===== src/rtl/rc_add_seq_pkg.sv =====
// Shared definitions for the rc_add_seq multi-cycle adder: state encoding and
// index-width helper.
package rc_add_seq_pkg;

  localparam logic [1:0] ST_IDLE = 2'd0;
  localparam logic [1:0] ST_RUN  = 2'd1;
  localparam logic [1:0] ST_DONE = 2'd2;

  typedef enum logic [1:0] {
    S_IDLE = ST_IDLE,
    S_RUN  = ST_RUN,
    S_DONE = ST_DONE
  } state_e;

  // A single-slice sequencer still needs a 1-bit index register.
  function automatic int idx_width(input int words);
    return (words <= 2) ? 1 : $clog2(words);
  endfunction

endpackage


===== src/rtl/rc_16b.sv =====
// 16-bit ripple-carry adder slice, the shared datapath reused by rc_add_seq.
module rc_16b (
  input  logic [15:0] a_i,
  input  logic [15:0] b_i,
  input  logic        c_i,
  output logic [15:0] s_o,
  output logic        c_o
);

  logic [16:0] carry;

  always_comb begin
    carry    = '0;
    s_o      = '0;
    carry[0] = c_i;
    for (int i = 0; i < 16; i++) begin
      s_o[i]       = a_i[i] ^ b_i[i] ^ carry[i];
      carry[i + 1] = (a_i[i] & b_i[i]) | (carry[i] & (a_i[i] ^ b_i[i]));
    end
  end

  assign c_o = carry[16];

endmodule


===== src/rtl/rc_add_seq.sv =====
// Multi-cycle WIDTH*WORDS-bit adder built from one WIDTH-bit ripple slice, LSB slice first.
// Optional subtract mode (sub port) when RC_ADD_SEQ_SUB_EN is defined.
//
// state  | meaning
// IDLE   | waiting for a request, in_ready high
// RUN    | one slice per clock, carry registered between slices
// DONE   | result held on sum/cout/ovf until out_ready
module rc_add_seq
  import rc_add_seq_pkg::*;
#(
  parameter int WIDTH = 16,
  parameter int WORDS = 4
) (
  input  logic                   clk,
  input  logic                   rst,
  input  logic                   in_valid,
  output logic                   in_ready,
  input  logic [WIDTH*WORDS-1:0] op_a,
  input  logic [WIDTH*WORDS-1:0] op_b,
  input  logic                   cin,
`ifdef RC_ADD_SEQ_SUB_EN
  input  logic                   sub,
`endif
  output logic                   out_valid,
  input  logic                   out_ready,
  output logic [WIDTH*WORDS-1:0] sum,
  output logic                   cout,
  output logic                   ovf,
  output logic                   busy
);

  localparam int N  = WIDTH * WORDS;
  localparam int IW = idx_width(WORDS);
  localparam logic [IW-1:0] IDX_LAST = IW'(WORDS - 1);

  state_e        state_q, state_d;
  logic [IW-1:0] idx_q, idx_d;
  logic          carry_q, carry_d;
  logic [N-1:0]  a_q, a_d;
  logic [N-1:0]  b_q, b_d;
  logic [N-1:0]  sum_q, sum_d;

  logic             sub_w;
  logic [N-1:0]     b_in;
  logic             c_in;
  logic [WIDTH-1:0] sl_a, sl_b, sl_s;
  logic             sl_c;

`ifdef RC_ADD_SEQ_SUB_EN
  assign sub_w = sub;
`else
  assign sub_w = 1'b0;
`endif

  // Subtraction is A + ~B + 1; the stored B is already inverted so ovf sees the effective operand.
  assign b_in = sub_w ? ~op_b : op_b;
  assign c_in = sub_w ? 1'b1 : cin;

  assign sl_a = a_q[idx_q*WIDTH +: WIDTH];
  assign sl_b = b_q[idx_q*WIDTH +: WIDTH];

  generate
    if (WIDTH == 16) begin : g_rc16
      rc_16b u_slice (
        .a_i (sl_a),
        .b_i (sl_b),
        .c_i (carry_q),
        .s_o (sl_s),
        .c_o (sl_c)
      );
    end else begin : g_generic
      assign {sl_c, sl_s} = {1'b0, sl_a} + {1'b0, sl_b} + {{WIDTH{1'b0}}, carry_q};
    end
  endgenerate

  always_ff @(posedge clk or posedge rst) begin
    if (rst) begin
      state_q <= S_IDLE;
      idx_q   <= '0;
      carry_q <= 1'b0;
      a_q     <= '0;
      b_q     <= '0;
      sum_q   <= '0;
    end else begin
      state_q <= state_d;
      idx_q   <= idx_d;
      carry_q <= carry_d;
      a_q     <= a_d;
      b_q     <= b_d;
      sum_q   <= sum_d;
    end
  end

  always_comb begin
    state_d   = state_q;
    idx_d     = idx_q;
    carry_d   = carry_q;
    a_d       = a_q;
    b_d       = b_q;
    sum_d     = sum_q;
    in_ready  = 1'b0;
    out_valid = 1'b0;
    busy      = 1'b0;
    case (state_q)
      S_IDLE: begin
        in_ready = 1'b1;
        if (in_valid) begin
          a_d     = op_a;
          b_d     = b_in;
          carry_d = c_in;
          idx_d   = '0;
          state_d = S_RUN;
        end
      end
      S_RUN: begin
        busy                        = 1'b1;
        sum_d[idx_q*WIDTH +: WIDTH] = sl_s;
        carry_d                     = sl_c;
        if (idx_q == IDX_LAST) begin
          idx_d   = '0;
          state_d = S_DONE;
        end else begin
          idx_d = idx_q + IW'(1);
        end
      end
      S_DONE: begin
        out_valid = 1'b1;
        if (out_ready) state_d = S_IDLE;
      end
      default: state_d = S_IDLE;
    endcase
  end

  assign sum  = sum_q;
  assign cout = carry_q;
  assign ovf  = (a_q[N-1] == b_q[N-1]) && (sum_q[N-1] != a_q[N-1]);

endmodule


===== config.mk =====
export PLATFORM = ihp-sg13g2
export DESIGN_NAME = rc_add_seq
export DESIGN_NICKNAME = d
export VERILOG_FILES = /design/src/rtl/rc_add_seq_pkg.sv /design/src/rtl/rc_16b.sv /design/src/rtl/rc_add_seq.sv
export SDC_FILE = /design/constraint.sdc
export NUM_CORES = 1
export LEC_CHECK = 0
export ABC_AREA = 1
export BUFFER_PORTS_ARGS = -buffer_cell sg13g2_buf_2
export CAP_MARGIN = 10
export CORE_MARGIN = 30
export CORE_UTILIZATION = 55
export CTS_CLUSTER_DIAMETER = 50
export DETAILED_ROUTE_END_ITERATION = 10
export PLACE_DENSITY_LB_ADDON = 0.08
export SLEW_MARGIN = 10
export SYNTH_ARGS = -nofsm -noshare
export SYNTH_HDL_FRONTEND = slang
export SYNTH_SLANG_ARGS = --single-unit

===== constraint.sdc =====
create_clock -name clk -period 4.72 [get_ports clk]
set_clock_uncertainty 0.1 [all_clocks]
set_input_delay 0.236 -clock clk [delete_from_list [all_inputs] [get_ports clk]]
set_output_delay 0.236 -clock clk [all_outputs]
set_load 0.005 [all_outputs]

# Yosys cells after proc, flatten, opt, wreduce, memory -nomap -nowiden
# Cells that the tools add are included.
[classes] addsub=2 eq_ne=8 shifts=4 muxes=13 n_bitwise=80 reduce_logical=6
[ops] op="$shiftx 64x7->16" count=2
[ops] op="$bwmux 64" count=1
[ops] op="$shift 16x34->64 const A" count=1
[ops] op="$shiftx 16x34->64" count=1
[ops] op="$neg 6->34" count=1
[ops] op="$and 1x1->1" count=32
[ops] op="$xor 1x1->1" count=32
[ops] op="$or 1x1->1" count=16
[ops] op="$mux 2" count=5
[ops] op="$ne 2x2->1 const B" count=3
[ops] op="$pmux 2 s3" count=1
[ops] op="$eq 2x2->1 const B" count=2
[ops] op="$mux 1" count=4
[ops] op="$pmux 2 s2" count=1
[ops] op="$reduce_and 2->1" count=2
[ops] op="$reduce_and 3->1" count=1
[ops] op="$add 2x1->2 const B" count=1
[ops] op="$eq 2x1->1 const B" count=1
[ops] op="$logic_not 2->1" count=1
[ops] op="$pmux 1 s2" count=1
[ops] op="$reduce_bool 2->1" count=1
[ops] op="$eq 1x1->1" count=1
[ops] op="$logic_and 1x1->1" count=1
[ops] op="$ne 1x1->1" count=1
[word_totals] reg_bits=197 out_inout_bits=69 word_cells=119

# Longest topological paths before layout
# Gate-level depths: netlist (run 1).
[logic_depth] ltp_word=35 ltp_mapped=39

# Hierarchy
# From an unflattened synthesis (run 1), not the netlist that was laid out.
[unflattened] cells_unflattened=1049 hier_area_um2=16795.4
[by_module_without_submodules] module="rc_add_seq" instances=1 cells_per_inst=965 area_each_um2=15855.5 seq_area_each_um2=9650.8
[by_module_without_submodules] module="rc_16b" instances=1 cells_per_inst=84 area_each_um2=939.9 seq_area_each_um2=0.0

# Worst setup path after synthesis (run 1)
# Ideal clock, no wire load.
[synth_timing] path_type="register to register" from="register idx_q[0]" to="register sum_q[31], in the netlist sum[31]" setup_time_ns=0.122 arrival_ns=2.182 t_required_ns=4.498 path_slack_ns=2.316 path_stages_with_launch=38 n_path_buf=1 cell_sequence="dfrbpq_1 buf_16 nor2_2 nand2_1 nand2_1 nor2_1 nand2_2 a21oi_2 o21ai_1 nand2_1 nand2_2 nand2_2 nand2_2 nand2_1 nand2_2 nand2_2 nand2_2 nand2_2 [2 not listed] nand2_2 nand2_2 nand2_2 nand2_1 nand2_2 nand2_2 nand2_2 nand2_1 nand2_2 nand2_2 nand2_2 nand2_1 nand2_2 nand2_2 nand2_2 nand2_2 nand2_2 a21oi_2"
[synth_via] elab_chain_cells=35
[synth_rtl] item="from (decl)" line="rc_add_seq.sv:37" rtl="logic [IW-1:0] idx_q, idx_d;"
[synth_rtl] item="from (signal assigned)" line="rc_add_seq.sv:86" rtl="idx_q <= idx_d;"
[synth_rtl] item="$shiftx 64x7->16, on equally long branches" line="rc_add_seq.sv:59, rc_add_seq.sv:60"
[synth_rtl] item="$xor 1x1->1" line="rc_16b.sv:17, rc_16b.sv:18"
[synth_rtl] item="$and 1x1->1" line="rc_16b.sv:18" rtl="carry[i + 1] = (a_i[i] & b_i[i]) | (carry[i] & (a_i[i] ^ b_i[i]));"
[synth_rtl] item="$or 1x1->1" line="rc_16b.sv:18"
[synth_rtl] item="$and 1x1->1" line="rc_16b.sv:18"
[synth_rtl] item="$or 1x1->1" line="rc_16b.sv:18"
[synth_rtl] item="$and 1x1->1" line="rc_16b.sv:18"
[synth_rtl] item="$or 1x1->1" line="rc_16b.sv:18"
[synth_rtl] item="[19 not listed]"
[synth_rtl] item="$or 1x1->1" line="rc_16b.sv:18"
[synth_rtl] item="$and 1x1->1" line="rc_16b.sv:18"
[synth_rtl] item="$or 1x1->1" line="rc_16b.sv:18"
[synth_rtl] item="$and 1x1->1" line="rc_16b.sv:18"
[synth_rtl] item="$or 1x1->1" line="rc_16b.sv:18"
[synth_rtl] item="$xor 1x1->1" line="rc_16b.sv:17" rtl="s_o[i] = a_i[i] ^ b_i[i] ^ carry[i];"
[synth_rtl] item="$shiftx 16x34->64" line="rc_add_seq.sv:117" rtl="sum_d[idx_q*WIDTH +: WIDTH] = sl_s;"
[synth_rtl] item="$bwmux 64 (*)" line="rc_add_seq.sv:117"
[synth_rtl] item="to (signal assigned)" line="rc_add_seq.sv:90" rtl="sum_q <= sum_d;"
[synth_rtl] item="to (decl)" line="rc_add_seq.sv:41" rtl="logic [N-1:0] sum_q, sum_d;"
# Every way passes the cells marked *; elsewhere a longest branch is shown, timed or not.
# A chain may end at the register's enable or synchronous reset.

# Worst setup path in the final report (run 1)
[layout_timing] from="register idx_q[0]" to="register sum_q[63], in the netlist sum[63]"
# The elaborated chain is that of the path after synthesis.

==> out/results.ini, run 1 <==
[clocking]
cts_setup_buffers=0
h-tree-depth=5
cts_root_buf=buf_8
numCtsBuffers=49
numClockSinks=197
cts_tree=built
clockBufferDepth=3
post_cts_resize_count=0
clkSlewWorstSetupHoldPaths_ns=0.03
clock_latency_ns=0.37

[timing]
setup_violations=0
tns_ns=0
finalHoldViolCount=0
fin_ws_ns=1.638
slew_headroom_pct=86.45
slew_violations=0
fin_crit_sh_pct=65.31
fmaxAchievable_mhz=324.4
rsz0062_at_grt=false
worst_pin_slew_ns=0.3397
layout_min_cycle_time_ns=3.082
drv_fanout=1

[place]
post-place-ws_ns=1.645
hpwlAfterDp_um=28650
io_buffer_count=201
gp_congestion=0.5859

[critical_path]
cp_common_cell=nand2_2
worstSetupStartpointType=register
cpPeakStageDelay_ns=0.30
required_ns=4.87
slowest_stage=nand2_1
crit_fanout=8
arrival_ns=3.23
endpoint_kind=register
worstSetupPathType=register to register

[global_route]
grt_max_degree=17
grt_pass1_wl_um=55850
metal2_usage_pct=23.36
grt_most_used_layer=Metal2
first_global_vias=7595
antenna_found_initial=0
grtUsageTotal_pct=9.452
grt.metal3_usage_pct=14.96
gr-total-overflow=0
globalRoutemetal4Util_pct=0.4105

[floorplan]
core_sq_um=28100
die_w_um=229.6
taps=0
io_pins=202
initial_core_util_pct=56.28
die_y_um=229.6
die_area_sq_um=52700
rows=44

[routing]
vias=6994
wirelength_um=37950
dr.pass1.iters=4
wl_per_cell_um=32.49
ant_nets=0
route.detailed.drc=0
viasPerCell=5.988
drt-initial-drc-count=327

[synth]
synth_cells=739
synth.largest_area_cell=dfrbpq_1
yosys.area_share.simple_pct=9.719
synth_area_leaders=dfrbpq_1 (61%), mux2_1 (14%), a22oi_1 (3.8%)
synth_fp_nets=872
synth_mux_area_share_pct=14.46
synth_xor_area_share_pct=2.662
synth-compound-area-share_pct=8.650
synth_comb_area_leader=multiplexers
synth_area_sq_um=15810
avgSynthCellArea_sq_um=21.40
synth_cell_types=25
synth-seq-area-share_pct=61.03
ys_warn_count=1
synth_seq_cells=197
synth_top_area_share_pct=61.03

[cells_and_area]
n_antenna_cell=0
final_cell_mix=buf_2 (201), dfrbpq_1 (197), dlygate4sd3_1 (129)
num-nets-final=1298
fin_util_pct=76.36
layout_commonest_cell=buf_2
final.fill_count=1054
syn_to_final_growth_pct=35.69
drive_gt1_share_pct=24.83

[status]
violations=fanout limit
status=finished with violations

[min_path]
hold_class=primary input to async pin

[run]
cap_viol_max_count=0

[cell type report]
type                            count  area [sq um]  area share [%]
Multi-Input combinational cell    484          5614           26.16
Timing Repair Buffer              416          4554           21.22
Sequential cell                   197          9651           44.97
Clock buffer                       49          1504           7.009
Clock inverter                      5         27.22          0.1268
Inverter                           17         108.9          0.5073
[worst paths after layout]
| check | from | to | slack [ns] | depth (start not counted) |
|---|---|---|---|---|
| worst max-delay path | idx_q[0] | sum[63] | 1.64 | 35 |
| worst min-delay path | rst | sum[32] | 0.04 | 2 |
| worst max register to register | idx_q[0] | sum[63] | 1.64 | 35 |
| worst min register to register | sum[59] | sum[59] | 0.20 | 2 |
| max in group asynchronous | rst | a_q[45] | 3.18 | 7 |
| min in group clk | cin | cout | 0.06 | 5 |
[through the flow]
stage,std cells,cell area [sq um],hold WS [ns]
floorplan,739,15810,0.1815
global placement,985,17820,0.1922
detailed placement,985,17820,0.1925
CTS,1168,21460,0.01843
global route,1168,21460,0.01135
finish,1168,21460,0.04357
[Yosys cell counts, drive strengths merged]
| library cell | count |
|---|---|
| dlygate4sd2 | 4 |
| buf | 36 |
| mux2 | 126 |
| o21ai | 12 |
| nor2 | 80 |
| and2 | 3 |
| dfrbpq | 197 |
| nand2 | 97 |
| nand3 | 9 |
| inv | 17 |
| a21oi | 70 |
| xnor2 | 14 |
| nand2b | 2 |
| nor2b | 1 |
| dlygate4sd1 | 1 |
| xor2 | 15 |
| a22oi | 55 |
[cells by family after synthesis]
kind of cell | Yosys count
buf+inv | 58
compound gates | 137
xor+xnor | 29
mux | 126
flops | 197
simple gates | 192
[state kept, by name, summed over array words and instances, names as in the netlist]
signal   cells
cout         1
state_q      2
b_q         64
a_q         64
sum         64
idx_q        2
[worst max-delay path: cells and delay by family, from the launching register on]
family	cells	cell delay, ns
AOI/OAI and AO/OA	2	0.17
buffers and inverters	3	0.50
xor gates and xnor gates	1	0.15
and+or+nand+nor	29	1.85
DFF	1	0.20
[per-layer routing]
layer | wire length [um] | up-vias
Metal1 | - | 3567
Metal2 | 20020 | 3281
Metal3 | 16770 | 146
Metal4 | 1161 | 0
Metal5 | 0 | -
[timing repair]
item	CTS	global route
endpoints found under the setup margin	0	0
hold buffers	129	0
hold endpoints to repair	129	0
Power of run 1 is left out: the tool's default activity adds up to more than one toggle a clock period on the data nets, which glitch-free logic cannot reach.
==> inputs of run 2 (changes only) <==
--- a/config.mk
+++ b/config.mk
@@ -5,7 +5,7 @@
 export SDC_FILE = /design/constraint.sdc
 export NUM_CORES = 1
 export LEC_CHECK = 0
-export ABC_AREA = 1
+export ABC_AREA = 0
 export BUFFER_PORTS_ARGS = -buffer_cell sg13g2_buf_2
 export CAP_MARGIN = 10
 export CORE_MARGIN = 30
==> constraint.sdc (replaced) <==
create_clock -name clk -period 3.15 [get_ports clk]
set_clock_uncertainty 0.1 [all_clocks]
set_input_delay 0.1575 -clock clk [delete_from_list [all_inputs] [get_ports clk]]
set_output_delay 0.1575 -clock clk [all_outputs]
set_load 0.005 [all_outputs]
==> run 2 against run 1 <==
The run still ends with fanout limit unresolved. Final area grew 4.1%. Register-to-register slack lost 1.4 ns. Sequential cell count unchanged. Critical path depth is 23 lower.
==> out/results.ini, run 2 <==
[status]
status=finished with violations
violations=fanout limit

[global_route]
grt_max_degree=17
gr-total-overflow=0
grt_pass1_wl_um=58480
first_global_vias=7691
antenna_found_initial=0
grtUsageTotal_pct=9.412

[place]
hpwlAfterDp_um=29790
io_buffer_count=201
gp_congestion=0.5686

[synth]
synth-seq-area-share_pct=57.37
yosys.area_share.simple_pct=8.164
synth_seq_cells=197
synth_area_leaders=dfrbpq_1 (57%), mux2_1 (14%), mux4_1 (7.2%)
synth-compound-area-share_pct=6.341
avgSynthCellArea_sq_um=23.05
synth_top_area_share_pct=57.37
yosysMostFrequentCell=dfrbpq_1
synth_cells=730
synth_area_sq_um=16820
synthFlopType=dfrbpq_1
synth_comb_area_leader=multiplexers
synth_cell_types=31
ys_warn_count=1
synth_xor_area_share_pct=2.588
synth_mux_area_share_pct=21.48
synth_fp_nets=863
synthTopCellsByCount=dfrbpq_1 (197), mux2_1 (132), nand2_1 (82)
synth.largest_area_cell=dfrbpq_1

[critical_path]
r2r_cells=12
cp_top_family=compound AO/OA/AOI/OAI gates
worstSetupPathType=register to register
arrival_ns=3.06
reg2reg_to=sum[47]
slowest_stage=mux4_1
path_cells=buf_2 -> buf_2 -> mux4_1 -> nor2_2 -> o21ai_1 -> a221oi_1 -> o21ai_1 -> a22oi_1 -> a21oi_2 -> buf_1 -> nor4_1 -> nor4_1
r2r_setup_slack_ns=0.24
cp.depth=12
r2r-start=idx_q[0]
required_ns=3.30
crit_fanout=8
cp_num_buf_inv=3
cpPeakStageDelay_ns=0.36
worstSetupStartpointType=register
endpoint_kind=register

[clocking]
clock_latency_ns=0.37
cts_setup_buffers=0
cts_root_buf=buf_8
post_cts_resize_count=0
numCtsBuffers=49
cts_tree=built
h-tree-depth=5
numClockSinks=197
hold_buffers=130
clkSlewWorstSetupHoldPaths_ns=0.03
clockBufferDepth=3

[floorplan]
core_sq_um=30300
die_w_um=234.9
die_y_um=234.9
taps=0
rows=46
initial_core_util_pct=55.53
io_pins=202
die_area_sq_um=55170

[cells_and_area]
drive_gt1_share_pct=22.34
final.fill_count=1204
final_cell_mix=buf_2 (204), dfrbpq_1 (197), mux2_1 (132)
num-nets-final=1285
n_antenna_cell=0
layout_commonest_cell=buf_2
syn_to_final_growth_pct=32.83

[timing]
finalHoldViolCount=0
rsz0062_at_grt=false
worst_pin_slew_ns=0.3888
tns_ns=0
slew_headroom_pct=84.49
fin_crit_sh_pct=92.27
setup_violations=0
fmaxAchievable_mhz=344.1
layout_min_cycle_time_ns=2.906
slew_violations=0
drv_fanout=1

[routing]
vias=7213
dr_wl_metal3_um=17740
routed.top_layer=Metal4
wirelength_um=39520
dr.pass1.iters=4
metal2_length_um=20580
viasPerCell=6.245
ant_nets=0
drt-initial-drc-count=332
wl_metal4_um=1193
route.detailed.drc=0
wl_per_cell_um=34.21

[run]
cap_viol_max_count=0

[min_path]
holdPathStages=4
hold_class=primary input to register
min-delay-start=cin
hold_path_end=cout

==> run 2: cell count changes in the layout (fill, tap and decap cells not counted), moves of 7 or more <==
cell     before  now
o21ai_1      12   73
nand4_1       0    9
a21oi_1      65   16
xnor2_1      14   21
nor4_1        0   13
a21o_1        0    7
mux4_1        0   32
a22oi_1      55    5
nand2_2      28    1
or2_1         0    7
nand2_1      69   82
nor2_1       76   27
==> run 2: worst max-delay path by stage <==
| stage | startpoint | to | slack (ns) |
|---|---|---|---|
| after floorplan | rst | a_q[0] | 0.99 |
| after global placement | idx_q[0] | sum[47] | 0.48 |
| after detailed placement | idx_q[0] | sum[47] | 0.27 |
| after CTS | idx_q[0] | sum[47] | 0.27 |
| after global routing | idx_q[0] | sum[47] | 0.08 |
| final | idx_q[0] | sum[47] | 0.24 |
==> run 2: cell families (layout without fill, tap and decap cells) <==
family,Yosys count,in the layout
AO/OA/AOI/OAI,109,109
XOR/XNOR,30,30
buffers and inverters,62,487
flip-flops,197,197
multiplexers,164,164
AND/OR/NAND/NOR,168,168
==> run 2: stage by stage <==
stage               area [sq um]  worst slack (ns)  hold slack, ns  cells  utilization [%]
global route               22350           0.07854         0.02023   1155            73.76
floorplan                  16820            0.9882          0.1702    730                -
detailed placement         18690            0.2724          0.1757    971            61.70
CTS                        22350            0.2670         0.01179   1155            73.76
global placement           18690            0.4758          0.1699    971            61.70
finish                     22350            0.2435         0.03177   1155            73.76
==> run 2: metal layers <==
| metal | vias up | GRT usage (%) |
|---|---|---|
| Metal5 | - | 0 |
| Metal4 | 0 | 0.5860 |
| Metal3 | 145 | 15.14 |
| Metal2 | 3411 | 22.77 |
| Metal1 | 3657 | - |
==> run 2: area by class of cell <==
cell class / count / area [sq um] / share of cell area (%)
multi-input cells: 471 / 6490 / 29.04
repair buffers: 422 / 4612 / 20.64
clock buffers: 49 / 1504 / 6.731
inverters: 11 / 61.69 / 0.2761
clock inverters: 5 / 27.22 / 0.1218
flip-flops and latches: 197 / 9651 / 43.19
==> run 2: worst min-delay path: cells and delay by family <==
kind                   cells  cell delay, ns
AO/OA/AOI/OAI              2            0.18
AND/OR/NAND/NOR            1            0.08
buffers and inverters      1            0.06
Power of run 2 is left out for the same reason.
==> inputs of run 3 (changes only) <==
--- a/config.mk
+++ b/config.mk
@@ -9,11 +9,11 @@
 export BUFFER_PORTS_ARGS = -buffer_cell sg13g2_buf_2
 export CAP_MARGIN = 10
 export CORE_MARGIN = 30
-export CORE_UTILIZATION = 55
+export CORE_UTILIZATION = 50
 export CTS_CLUSTER_DIAMETER = 50
 export DETAILED_ROUTE_END_ITERATION = 10
 export PLACE_DENSITY_LB_ADDON = 0.08
-export SLEW_MARGIN = 10
+export SLEW_MARGIN = 30
 export SYNTH_ARGS = -nofsm -noshare
 export SYNTH_HDL_FRONTEND = slang
 export SYNTH_SLANG_ARGS = --single-unit
==> constraint.sdc (replaced) <==
create_clock -name clk -period 2.55 [get_ports clk]
set_clock_uncertainty 0.1 [all_clocks]
set_input_delay 0.1275 -clock clk [delete_from_list [all_inputs] [get_ports clk]]
set_output_delay 0.1275 -clock clk [all_outputs]
set_load 0.005 [all_outputs]
==> run 3 against run 2 <==
The run still ends with fanout limit unresolved. First-iteration DRC count rose by 44%. Largest cell class unchanged. Register-to-register slack got worse by 0.10 ns. Fmax increased by 21%. Final area grew 0.92%.
==> out/results.ini, run 3 (synthesis results as in run 2) <==
[global_route]
globalRoutemetal4Util_pct=0.2069
antenna_found_initial=0
grt_most_used_layer=Metal2
gr-total-overflow=0
first_global_vias=7792
grt.metal3_usage_pct=14.84
metal2_usage_pct=20.93
grtUsageTotal_pct=8.837
grt_pass1_wl_um=58560
grt_max_degree=17

[critical_path]
required_ns=2.69
reg2reg_to=sum[31]
r2r_setup_slack_ns=0.14
r2r-start=idx_q[1]
arrival_ns=2.55
worstSetupStartpointType=register
r2r_cells=11
worstSetupPathType=register to register
crit_fanout=8
endpoint_kind=register

[min_path]
min-delay-start=sum[61]
hold_class=register to register
holdPathStages=2
hold_path_end=sum[61]

[cells_and_area]
syn_to_final_growth_pct=34.05
seqCellArea_sq_um=9654
final_area_sq_um=22550
n_antenna_cell=0
layout_commonest_cell=buf_2
stdcell_count=1171
num-nets-final=1301
final.fill_count=1462
multi_input_area_sq_um=6490
drive_gt1_share_pct=23.06
final_cell_mix=buf_2 (210), dfrbpq_1 (195), mux2_1 (132), dlygate4sd3_1 (132), buf_1 (92)

[floorplan]
core_sq_um=33180
initial_core_util_pct=50.70
die_w_um=243.4
die_y_um=243.4
die_area_sq_um=59260
io_pins=202
taps=0
rows=48

[timing]
slew_violations=0
slew_headroom_pct=85.83
setup_violations=0
layout_min_cycle_time_ns=2.409
drv_fanout=1
tns_ns=0
worst_pin_slew_ns=0.3554
finalHoldViolCount=0
rsz0062_at_grt=false
fin_crit_sh_pct=94.46
fmaxAchievable_mhz=415.2

[routing]
drt-initial-drc-count=477
vias=7201
wl_per_cell_um=34.25
route.detailed.drc=0
ant_nets=0
viasPerCell=6.149
dr.pass1.iters=6
wirelength_um=40110

[place]
gp_congestion=0.5685
place_area_sq_um=18820
hpwlAfterDp_um=30360
io_buffer_count=201
post-place-cells=980

[clocking]
clockBufferDepth=3
cts_tree=built
h-tree-depth=5
numCtsBuffers=49
clkSlewWorstSetupHoldPaths_ns=0.03
clock_latency_ns=0.38
numClockSinks=197
cts_root_buf=buf_8

[run]
cap_viol_max_count=0

[status]
violations=fanout limit
status=finished with violations

run 3: worst max-delay path, stage by stage (launching register included):
cell,delay (ns)
dfrbpq_2,0.27
buf_1,0.17
buf_1,0.21
buf_2,0.19
mux4_1,0.32
nor2b_1,0.10
o21ai_1,0.21
and2_1,0.18
a21oi_2,0.05
buf_1,0.16
nor4_1,0.22
nor4_1,0.10
run 3: timing repair:
action	CTS	global route
hold endpoints to repair	132	0
setup buffers	3	2
resized for setup	1	3
pin swaps	1	0
setup endpoints to repair	11	21
hold buffers	132	0
run 3: layout make-up:
class | instances | area share, %
Sequential cell | 197 | 42.81
Clock buffer | 49 | 6.670
Multi-Input combinational cell | 471 | 28.78
Clock inverter | 5 | 0.1207
Inverter | 11 | 0.2736
Timing Repair Buffer | 438 | 21.35
run 3: layer usage:
| layer | up-vias | part of all wire, % | wire, um |
|---|---|---|---|
| Metal5 | - | 0.020 | 8 |
| Metal1 | 3681 | - | - |
| Metal2 | 3352 | 51 | 20360 |
| Metal3 | 164 | 46 | 18620 |
| Metal4 | 4 | 2.8 | 1113 |
run 3: metrics by stage:
| step | util [%] | setup slack (ns) | hold WS [ns] |
|---|---|---|---|
| 2_1_floorplan | - | 0.4182 | 0.1555 |
| 3_3_place_gp | 56.71 | 0.09470 | 0.1705 |
| 3_5_place_dp | 56.71 | -0.1415 | 0.1754 |
| 4_1_cts | 67.90 | 0.04921 | 0.1821 |
| 5_1_grt | 67.96 | 0.002252 | 0.1767 |
| 6_report | 67.96 | 0.1414 | 0.1787 |
run 3: worst max path at each step:
stage / end / cells past startpoint / start / slack, ns
3_3_place_gp: sum[47] / 12 / idx_q[0] / 0.09
6_report: sum[31] / 11 / idx_q[1] / 0.14
2_1_floorplan: a_q[0] / 1 / rst / 0.42
5_1_grt: sum[31] / 11 / idx_q[1] / 0.002
3_5_place_dp: sum[31] / 12 / idx_q[0] / -0.14
4_1_cts: sum[31] / 13 / idx_q[0] / 0.05
Power of run 3 is left out for the same reason.
